## src/rtl/ecc_sed_encoder_pipe.sv

```systemverilog
// rtl/ecc_sed_encoder_pipe.sv - pipelined interleaved-parity SED encoder with 2-entry skid buffer
// Optional error injection port set enabled by macro ECC_SED_ERR_INJ_EN.
module ecc_sed_encoder_pipe #(
    parameter int DATA_WIDTH  = 12,
    parameter int NUM_GROUPS  = 1,
    parameter int COUNT_WIDTH = 16
) (
    input  logic                             clk,
    input  logic                             rst,
    input  logic                             data_valid,
    output logic                             data_ready,
    input  logic [DATA_WIDTH-1:0]            data,
    input  logic                             parity_odd,
    output logic                             enc_valid,
    input  logic                             enc_ready,
    output logic [DATA_WIDTH+NUM_GROUPS-1:0] enc_codeword,
    output logic [COUNT_WIDTH-1:0]           enc_count
`ifdef ECC_SED_ERR_INJ_EN
    ,
    input  logic                             err_inject,
    output logic [COUNT_WIDTH-1:0]           inj_count
`endif
);

    localparam int CW_W = DATA_WIDTH + NUM_GROUPS;

    typedef enum logic [1:0] {
        ST_EMPTY = 2'd0,
        ST_ONE   = 2'd1,
        ST_TWO   = 2'd2
    } state_t;

    state_t                 state_q, state_d;
    logic [CW_W-1:0]        out_q, out_d;
    logic [CW_W-1:0]        skid_q, skid_d;
    logic                   ready_q, ready_d;
    logic [COUNT_WIDTH-1:0] count_q, count_d;
    logic [CW_W-1:0]        cw_in;
    logic                   accept;
    logic                   xfer;

    function automatic logic [NUM_GROUPS-1:0] calc_parity(
        input logic [DATA_WIDTH-1:0] d,
        input logic                  odd
    );
        logic [NUM_GROUPS-1:0] p;
        p = {NUM_GROUPS{odd}};
        for (int g = 0; g < NUM_GROUPS; g++) begin
            for (int i = 0; i < DATA_WIDTH; i++) begin
                if ((i % NUM_GROUPS) == g) begin
                    p[g] = p[g] ^ d[i];
                end
            end
        end
        return p;
    endfunction

`ifdef ECC_SED_ERR_INJ_EN
    logic [COUNT_WIDTH-1:0] inj_q, inj_d;

    // Injection flips the lowest parity bit so a downstream checker sees a single-bit error.
    always_comb begin
        cw_in = {calc_parity(data, parity_odd), data};
        cw_in[DATA_WIDTH] = cw_in[DATA_WIDTH] ^ err_inject;
        inj_d = inj_q;
        if (accept && err_inject && (inj_q != {COUNT_WIDTH{1'b1}})) begin
            inj_d = inj_q + 1'b1;
        end
    end

    always_ff @(posedge clk) begin
        if (rst) begin
            inj_q <= '0;
        end else begin
            inj_q <= inj_d;
        end
    end

    assign inj_count = inj_q;
`else
    assign cw_in = {calc_parity(data, parity_odd), data};
`endif

    assign accept = data_valid & ready_q;
    assign xfer   = (state_q != ST_EMPTY) & enc_ready;

    always_comb begin
        state_d = state_q;
        out_d   = out_q;
        skid_d  = skid_q;
        count_d = count_q;
        case (state_q)
            ST_EMPTY: begin
                if (accept) begin
                    state_d = ST_ONE;
                    out_d   = cw_in;
                end
            end
            ST_ONE: begin
                if (accept && xfer) begin
                    out_d = cw_in;
                end else if (accept) begin
                    state_d = ST_TWO;
                    skid_d  = cw_in;
                end else if (xfer) begin
                    state_d = ST_EMPTY;
                end
            end
            ST_TWO: begin
                if (xfer) begin
                    state_d = ST_ONE;
                    out_d   = skid_q;
                end
            end
            default: state_d = ST_EMPTY;
        endcase
        ready_d = (state_d != ST_TWO);
        if (xfer && (count_q != {COUNT_WIDTH{1'b1}})) begin
            count_d = count_q + 1'b1;
        end
    end

    always_ff @(posedge clk) begin
        if (rst) begin
            state_q <= ST_EMPTY;
            out_q   <= '0;
            skid_q  <= '0;
            ready_q <= 1'b1;
            count_q <= '0;
        end else begin
            state_q <= state_d;
            out_q   <= out_d;
            skid_q  <= skid_d;
            ready_q <= ready_d;
            count_q <= count_d;
        end
    end

    assign data_ready   = ready_q;
    assign enc_valid    = (state_q != ST_EMPTY);
    assign enc_codeword = out_q;
    assign enc_count    = count_q;

endmodule

```

## config.mk

```make
export PLATFORM = asap7
export DESIGN_NAME = ecc_sed_encoder_pipe
export DESIGN_NICKNAME = d
export VERILOG_FILES = /design/src/rtl/ecc_sed_encoder_pipe.sv
export SDC_FILE = /design/constraint.sdc
export NUM_CORES = 1
export LEC_CHECK = 0
export ABC_AREA = 1
export BUFFER_PORTS_ARGS = -buffer_cell BUFx2_ASAP7_75t_R
export CORE_MARGIN = 1.5
export CORE_UTILIZATION = 57
export CORNER = BC
export CTS_BUF_LIST = BUFx8_ASAP7_75t_R BUFx16f_ASAP7_75t_R
export CTS_CLUSTER_DIAMETER = 5
export CTS_CLUSTER_SIZE = 10
export DETAILED_ROUTE_END_ITERATION = 16
export HOLD_SLACK_MARGIN = 10.0
export PLACE_DENSITY_LB_ADDON = 0.08
export SKIP_CTS_REPAIR_TIMING = 1
export SLEW_MARGIN = 20
export SYNTH_ARGS = -nofsm -noshare
export SYNTH_HDL_FRONTEND = slang
export SYNTH_SLANG_ARGS = --single-unit
```

## constraint.sdc

```tcl
# times in ps, capacitances in fF
create_clock -name clk -period 200 [get_ports clk]
set_input_delay 30 -clock clk [delete_from_list [all_inputs] [get_ports clk]]
set_output_delay 30 -clock clk [all_outputs]
set_load 1 [all_outputs]
```

* Word level (Yosys, flattened, before mapping)
Cells that the tools add are included. W data, S select, Z words.
Word-level totals: input port bits 17, output and inout port bits 31, word-level logic and storage cells 45, register bits 45
Operators by class: bitwise operators 15, reduce and logical (&&, ||, !) cells 7, mux-type cells 10, equal/unequal tests 7, add/subtract/negate cells 1
Operator list (number):
- $mux W13 | 3
- $pmux W13 S3 | 1
- $add A16 B1 Y16 const B | 1
- $ne A16 B16 Y1 const B | 1
- $xor A1 B1 Y1 | 12
- $mux W2 | 5
- $ne A2 B2 Y1 const B | 4
- $pmux W2 S3 | 1
- $reduce_and A4 Y1 | 1
- $reduce_and A3 Y1 | 1
- $reduce_bool A3 Y1 | 1
- $and A1 B1 Y1 | 2
- $eq A2 B1 Y1 const B | 1
- $eq A2 B2 Y1 const B | 1
- $logic_and A1 B1 Y1 | 2
- $logic_not A2 Y1 | 1
- $reduce_bool A2 Y1 | 1
- $not A1 Y1 | 1

* Longest topological paths before layout
Gate-level depths: netlist of run 1.
depth after elaboration 14, depth in mapped cells 8, depth with buffers taken out 8

* Least setup slack after synthesis of run 1
Ideal clock, no wire load.
path type flip-flop to flip-flop, start register count_q[3] (netlist: enc_count[3]), end register count_q[3] (netlist: enc_count[3]), path slack 15.3 ps, clock period less this slack 184.7 ps, stages on the path, launching flop included 8, library setup time 14.9 ps, data arrival time 169.8 ps, data required time 185.1 ps, path through DFFHQNx1 OR4x2 NOR2x2 AND2x2 AOI21x1 BUFx6f AOI21x1 AND2x4
Between the ends: cells in the longest elaborated chain, start to end 2, elaborated cells on any way between the ends 3, classes of those cells add/sub (1); eq/ne (1); reduce/logical (1)
RTL lines:
- start: declaration | RTL line 37 | logic [COUNT_WIDTH-1:0] count_q, count_d;
- start signal: assignment | RTL line 135 | count_q <= count_d;
- parallel branches: the longest is 2 deep, another holds $add A16 B1 Y16
Several ways; the timed one is not identified. A chain may end at the register's enable or synchronous reset.

* Final worst setup path of run 1
start register count_q[0] (netlist: enc_count[0]), end register count_q[4] (netlist: enc_count[4])
The elaborated chain is that of the path after synthesis.

==> flow_summary.ini, run 1 <==
[synth]
synth_common_cells = INVx1, DFFHQNx1, NAND2x1
yosys_warnings = 1
synth_most_common_cell = INVx1
yosys-top-cells-area = DFFHQNx1, AOI21x1, NAND2x1, XOR2x2, OA21x2
syn_area_per_cell_um2 = 0.124
synth_async_sr_flop_share = 0
synth-seq-cells = 45
synth_top_area_frac = 0.353
synth_cell_types = 28
synth_seq_area_share = 0.353
yosysTopAreaCell = DFFHQNx1
synthesis.area_um2 = 37.1
synthCells = 300
synth_nets = 317
synthFlopType = DFFHQNx1

[sta]
setup_viol = 0
drv_slew = 0
max_freq_mhz = 5350
fin_hold_ws_ps = 12.1
fin_crit_sh = 0.935
final.setup.tns_ps = 0
period_needed_ps = 187
finalHoldViolCount = 0
worst_pin_slew_ps = 72.6
finalClockSkew_ps = 2.08
maxSlewHeadroom = 0.773
rsz0062_at_grt = no

[placement]
dp_hpwl_um = 523
portBuffers = 47
gp_congestion = 0.556

[clocking]
clk_pin_slew_ps = 14
clkLatencyLatePin_ps = 37
ctsHtreeMaxLevel = 2
cts.sinks = 45
clk_path_buf_depth = 2
cts_buffers = 5
cts_tree = built
root_buffer = BUFx8

[detailed_routing]
antenna_left = 0
vias_per_cell = 6.02
m2_length_um = 278
drt_first_pass_iters = 3
drc_errors = 0
drtIter0Drc = 34
drt_wl_total_um = 666
vias = 2542
highest_layer = M5
wl_m4_um = 70
wl_m3_um = 298
wl_per_cell_um = 1.58

[power]
leakage_uw = 0.0285
peakVddDrop_mv = 5.48
power_density_mw_per_mm2 = 18100

[global_routing]
grt_first_pass_wirelength_um = 1110
grt_max_degree = 28
gr-total-overflow = 0
grt_pass1_vias = 2416
track_usage = 0.0690

[outcome]
outcome = finished clean

[floorplanning]
core_area_um2 = 63.0
ios = 48
die_y_um = 11.1
fp.dieW_um = 11.1
row_count = 29
start_util = 0.589
dieArea_um2 = 123

[critical_path]
critical_path_required_ps = 225
endpoint_kind = flip-flop
path_class = flip-flop to flip-flop
start_kind = flip-flop
startpoint = enc_count[0]
crit_fanout = 9
arrival_ps = 212
r2r_start = enc_count[0]

[layout]
fin_util = 0.706
syn_to_final_growth_pct = 19.7
insertedDiodeCount = 0
drive_gt1_frac = 0.423
nets = 380

[min_path]
hp-class = primary input to flip-flop
min_from = data[8]

[job]
cap_violations = 0
[power by group]
part | internal (uW) | switching (uW) | leakage (uW) | total, uW
Clock | 160 | 112 | 0.00110 | 272
Sequential | 362 | 6.72 | 0.00731 | 369
Combinational | 86.2 | 76.5 | 0.0200 | 163
[worst max-delay path, cell delays in order, from the launching register on]
cell and delay (ps):
DFFHQNx1 48, NOR2x2 17, NAND2x2 17, NOR2x2 18
AND2x2 20, AOI21x1 13, BUFx6f 20, NAND2x1 9
AOI21x1 10
[layer usage]
layer	track usage	vias to the layer above
M2	0.161	1313
M6	0	0
M1	-	1075
M5	0.0162	0
M3	0.130	126
M4	0.0291	28
M7	0	-
[stage by stage]
step	power, uW	setup WS [ps]	area [um2]	instances
global route	825	4.30	44.5	422
detailed placement	543	10.8	43.0	412
global placement	542	13.7	43.0	412
finish	804	12.9	44.5	422
CTS	808	12.9	44.3	420
floorplan	506	15.3	37.1	300
[flip-flops by register name (all words and copies together) (netlist names)]
name,count
data_ready,1
enc_count,16
state_q,2
enc_codeword,13
skid_q,13
[final timing paths]
path	slack, ps	to	cells past startpoint
min reg2reg	36	skid_q[1]	1
max	13	enc_count[4]	8
max reg2reg	13	enc_count[4]	8
min	12	skid_q[8]	2
[cells by family after synthesis]
group           share of synthesized area
xor+xnor                           0.0734
flops                               0.353
simple gates                        0.202
compound gates                      0.265
buf+inv                             0.102
fa+ha+maj                         0.00353
[area by class of cell]
type	count	area, um2
Clock buffer	7	1.22
Clock inverter	1	0.0583
Fill cell	373	18.5
Inverter	58	2.67
Multi-Input combinational cell	184	20.2
Sequential cell	45	13.1
Tap cell	58	1.69
Timing Repair Buffer	69	5.50
[layout by cell type (no fill, tap or decap)]
cell / instances
AOI211x1: 1
AO31x2: 1
BUFx2: 49
BUFx8: 7
MAJx2: 1
BUFx6f: 3
OAI21x1: 8
NAND2x1: 37
AND2x2: 4
OA211x2: 12
NOR3x2: 1
AO21x1: 12
BUFx3: 17
OA21x2: 25
INVx1: 50
NAND2x2: 1
DFFHQNx1: 45
NOR3x1: 2
NOR2x2: 4
INVx2: 8
AOI21x1: 30
AND4x2: 1
OR4x2: 1
AND2x4: 1
XOR2x2: 17
INVx3: 1
AND3x1: 9
AND4x1: 1
NOR2x1: 15
No activity file was read; power rests on OpenSTA's default activity.
==> run 2: changes to the inputs <==
--- a/config.mk
+++ b/config.mk
@@ -6,9 +6,9 @@
 export NUM_CORES = 1
 export LEC_CHECK = 0
 export ABC_AREA = 1
-export BUFFER_PORTS_ARGS = -buffer_cell BUFx2_ASAP7_75t_R
+export BUFFER_PORTS_ARGS = -buffer_cell BUFx4_ASAP7_75t_R
 export CORE_MARGIN = 1.5
-export CORE_UTILIZATION = 57
+export CORE_UTILIZATION = 61
 export CORNER = BC
 export CTS_BUF_LIST = BUFx8_ASAP7_75t_R BUFx16f_ASAP7_75t_R
 export CTS_CLUSTER_DIAMETER = 5
==> constraint.sdc (replaced) <==
# times in ps, capacitances in fF
create_clock -name clk -period 220 [get_ports clk]
set_input_delay 33 -clock clk [delete_from_list [all_inputs] [get_ports clk]]
set_output_delay 33 -clock clk [all_outputs]
set_load 1 [all_outputs]
==> run 2 against run 1 <==
Clock skew up 0.42 ps. Routed wire length down 3.5%. Register-to-register slack better by 11 ps. Clock power down 8.5%. Global-route usage grew 0.13 points.
==> flow_summary.ini, run 2 (synthesis gave the netlist of run 1 again) <==
[detailed_routing]
wl_m3_um = 296
vias = 2474
drt_wl_total_um = 643
m2_length_um = 253
highest_layer = M5
drc_errors = 0
drt_first_pass_iters = 2
wl_per_cell_um = 1.58
drtIter0Drc = 57
antenna_left = 0
wl_m4_um = 68
vias_per_cell = 6.08

[placement]
portBuffers = 47
dp_hpwl_um = 506
gp_congestion = 0.534
pre_cts_slack_ps = 20.7

[sta]
worst_pin_slew_ps = 88.2
drv_slew = 0
fin_hold_ws_ps = 16.2
setup_viol = 0
max_freq_mhz = 5110
final.setup.tns_ps = 0
finalHoldViolCount = 0
finalWorstSetupSlack_ps = 24.3
period_needed_ps = 196
maxSlewHeadroom = 0.724
rsz0062_at_grt = no
finalClockSkew_ps = 2.49
fin_crit_sh = 0.890

[critical_path]
arrival_ps = 221
critical_path_required_ps = 246
endpoint_kind = flip-flop
start_kind = flip-flop
startpoint = enc_count[0]
path_class = flip-flop to flip-flop
crit_fanout = 10
r2r_start = enc_count[0]

[layout]
drive_gt1_frac = 0.402
largest_register_ffs = 16
nets = 367
syn_to_final_growth_pct = 19.8
num-fill-cells = 305
fin_util = 0.757
multi_input_area_um2 = 20.2
mostFrequentLayoutCells = INVx1, BUFx4, DFFHQNx1, NAND2x1, AOI21x1
insertedDiodeCount = 0
regArea_um2 = 13.1
final_common_cell = INVx1

[floorplanning]
fp.dieW_um = 10.8
ios = 48
die_y_um = 10.8
core_area_um2 = 58.8
start_util = 0.632
dieArea_um2 = 117
row_count = 28

[min_path]
min_from = data[7]
hp-class = primary input to flip-flop

[power]
power_uw = 737
peakVddDrop_mv = 5.24
power_density_mw_per_mm2 = 16600
leakage_uw = 0.0284

[clocking]
clkLatencyLatePin_ps = 37
root_buffer = BUFx8
ctsHtreeMaxLevel = 2
cts_buffers = 5
cts_tree = built
clk_pin_slew_ps = 13
cts.sinks = 45
clk_path_buf_depth = 2

[global_routing]
gr-total-overflow = 0
grt_pass1_vias = 2430
track_usage = 0.0703
grt_first_pass_wirelength_um = 1070
grt_max_degree = 28

[outcome]
outcome = finished clean

[job]
cap_violations = 0
[run 2: cell type report]
class / instances / share of cell area
clock inverter: 1 / 0.00131
tap: 56 / 0.0367
timing repair buffer: 56 / 0.125
sequential: 45 / 0.295
clock buffer: 7 / 0.0275
inverter: 58 / 0.0600
multi-input combinational: 184 / 0.454
[run 2: final timing paths]
check	slack (ps)	endpoint	cells after the start
setup reg to reg	24	enc_count[13]	7
setup / recovery	24	enc_count[13]	7
hold / removal	16	skid_q[7]	2
hold reg to reg	36	skid_q[1]	1
[run 2: critical path, cell delays in order (launching register included)]
cell and delay [ps]:
DFFHQNx1 48, NOR2x2 17, NAND2x2 13, NOR2x2 15, AND2x2 19, AOI21x1 40
OAI21x1 18, AOI21x1 11
[run 2: through the flow]
step,instance area (um2),cells
after floorplan,37.1,300
after global placement,43.2,399
after detailed placement,43.2,399
after CTS,44.5,407
after global routing,44.5,407
final,44.5,407
[run 2: power breakdown]
group          internal [uW]  switching [uW]  total [uW]
clock network            145             103         249
registers                329            6.35         336
logic                   83.9            68.3         152
[run 2: metal layers]
metal | up-vias | global-route usage
M4 | 34 | 0.0287
M5 | 0 | 0.0216
M7 | - | 0
M6 | 0 | 0
M2 | 1268 | 0.155
M3 | 123 | 0.137
M1 | 1049 | -
==> run 3: changes to the inputs <==
--- a/config.mk
+++ b/config.mk
@@ -5,10 +5,9 @@
 export SDC_FILE = /design/constraint.sdc
 export NUM_CORES = 1
 export LEC_CHECK = 0
-export ABC_AREA = 1
 export BUFFER_PORTS_ARGS = -buffer_cell BUFx4_ASAP7_75t_R
 export CORE_MARGIN = 1.5
-export CORE_UTILIZATION = 61
+export CORE_UTILIZATION = 60
 export CORNER = BC
 export CTS_BUF_LIST = BUFx8_ASAP7_75t_R BUFx16f_ASAP7_75t_R
 export CTS_CLUSTER_DIAMETER = 5
==> run 3 against run 2 <==
Global-route usage down 0.65 points. Clock-buffer cell count shrank 1. Synthesized cell count down 17%. Final cell count shrank 12%. Largest cell class unchanged.
==> flow_summary.ini, run 3 <==
[detailed_routing]
drt_wl_total_um = 545
vias_per_cell = 6.20
vias = 2233
drtIter0Drc = 54
drc_errors = 0
drt_first_pass_iters = 3
antenna_left = 0
wl_per_cell_um = 1.51

[critical_path]
start_kind = flip-flop
arrival_ps = 233
endpoint_kind = flip-flop
crit_fanout = 7
critical_path_required_ps = 253
path_class = flip-flop to flip-flop

[sta]
drv_slew = 0
worst_pin_slew_ps = 53.0
finalHoldViolCount = 0
final.setup.tns_ps = 0
rsz0062_at_grt = no
period_needed_ps = 199
finalClockSkew_ps = 2.21
setup_viol = 0
max_freq_mhz = 5020
maxSlewHeadroom = 0.834
fin_crit_sh = 0.905

[synth]
yosys_warnings = 1
synth_common_cells = DFFHQNx1, INVx1, NAND2x1
synth_most_common_cell = DFFHQNx1
synth_top_area_frac = 0.410
yosys-top-cells-area = DFFHQNx1, OA211x2, NAND2x1, XNOR2x2, INVx1
synthFlopType = DFFHQNx1
synth_cell_types = 24
synth_async_sr_flop_share = 0
synth-seq-cells = 45
synth_seq_area_share = 0.410
synthCells = 250
syn_area_per_cell_um2 = 0.128
yosysTopAreaCell = DFFHQNx1
synth_nets = 267
synthesis.area_um2 = 32.0

[power]
peakVddDrop_mv = 4.96
power_density_mw_per_mm2 = 17600
leakage_uw = 0.0269

[layout]
nets = 324
final_common_cell = BUFx4
syn_to_final_growth_pct = 24.6
fin_area_um2 = 39.9
mostFrequentLayoutCells = BUFx4, DFFHQNx1, INVx1, NAND2x1, OA211x2
drive_gt1_frac = 0.432
insertedDiodeCount = 0
largest_register_ffs = 16

[clocking]
clk_pin_slew_ps = 13
ctsHtreeMaxLevel = 2
root_buffer = BUFx8
cts_tree = built
cts.sinks = 45
clk_path_buf_depth = 2
cts_buffers = 5
clkLatencyLatePin_ps = 37

[global_routing]
grt_first_pass_wirelength_um = 920
track_usage = 0.0638
gr-total-overflow = 0
grt_pass1_vias = 2121
grt_max_degree = 26

[placement]
gp_congestion = 0.539
dp_hpwl_um = 410
placedInstanceArea_um2 = 38.7
portBuffers = 47

[floorplanning]
ios = 48
core_area_um2 = 51.2
start_util = 0.626
fp.dieW_um = 10.3
die_y_um = 10.3
row_count = 26
dieArea_um2 = 106

[outcome]
outcome = finished clean

[min_path]
hp-class = primary input to flip-flop

[job]
cap_violations = 0
-- run 3: cell types whose count changed in the layout (fill, tap and decap cells not counted), sizes merged, moves of 5 or more --
cell and change:
AOI21 -29, OR4 +6, NAND2 -8, OA211 +13, INV -20, AO21 -5, OA21 -13, XNOR2 +14
OR3 +8, XOR2 -14
-- run 3: worst paths after layout --
| kind | slack [ps] | depth (start not counted) | to | startpoint |
|---|---|---|---|---|
| worst max-delay path | 21 | 5 | enc_count[14] | enc_count[6] |
| worst max register to register | 21 | 5 | enc_count[14] | enc_count[6] |
| worst min register to register | 39 | 1 | enc_count[15] | enc_count[15] |
| worst min-delay path | 20 | 3 | enc_count[15] | rst |
-- run 3: critical path: stages (launching register included) --
cell and delay [ps]:
DFFHQNx1 42, OR5x1 39, OR4x2 41, OR4x1 33, OR3x1 25, AND3x2 15
-- run 3: power breakdown --
part	total [uW]	internal, uW	switching [uW]
sequential	340	329	10.5
combinational	130	80.3	49.7
clock	231	127	104
total	701	536	165
-- run 3: layer usage --
| metal | GRT usage | wire length (um) | vias to the layer above |
|---|---|---|---|
| M1 | - | - | 939 |
| M2 | 0.149 | 231 | 1154 |
| M3 | 0.113 | 243 | 110 |
| M4 | 0.0260 | 47 | 30 |
| M5 | 0.0242 | 23 | 0 |
| M6 | 0 | 0 | 0 |
| M7 | 0 | 0 | - |
-- run 3: layout make-up --
| cell class | instances | area, um2 |
|---|---|---|
| flip-flops and latches | 45 | 13.1 |
| repair buffers | 61 | 6.01 |
| multi-input cells | 157 | 16.5 |
| clock buffers | 6 | 1.05 |
| inverters | 37 | 1.62 |
| well taps | 52 | 1.52 |
| fillers | 264 | 11.3 |
| clock inverters | 2 | 0.117 |
-- run 3: through the flow --
| stage | worst slack, ps | utilization | total power, uW | hold WS (ps) | instances |
|---|---|---|---|---|---|
| after floorplan | 19.6 | - | 441 | 27.7 | 250 |
| after detailed placement | 18.8 | 0.756 | 480 | 39.1 | 351 |
| after global placement | 20.5 | 0.756 | 479 | 38.7 | 351 |
| after CTS | 21.6 | 0.779 | 705 | 8.70 | 359 |
| final | 20.9 | 0.780 | 701 | 20.2 | 360 |
| after global routing | 16.5 | 0.780 | 717 | 20.1 | 360 |
-- run 3: kinds of logic after synthesis --
logic type	after synthesis	share of synthesized area
AO/OA/AOI/OAI	52	0.180
flip-flops	45	0.410
XOR/XNOR	17	0.0860
AND/OR/NAND/NOR	88	0.249
buffers and inverters	48	0.0756
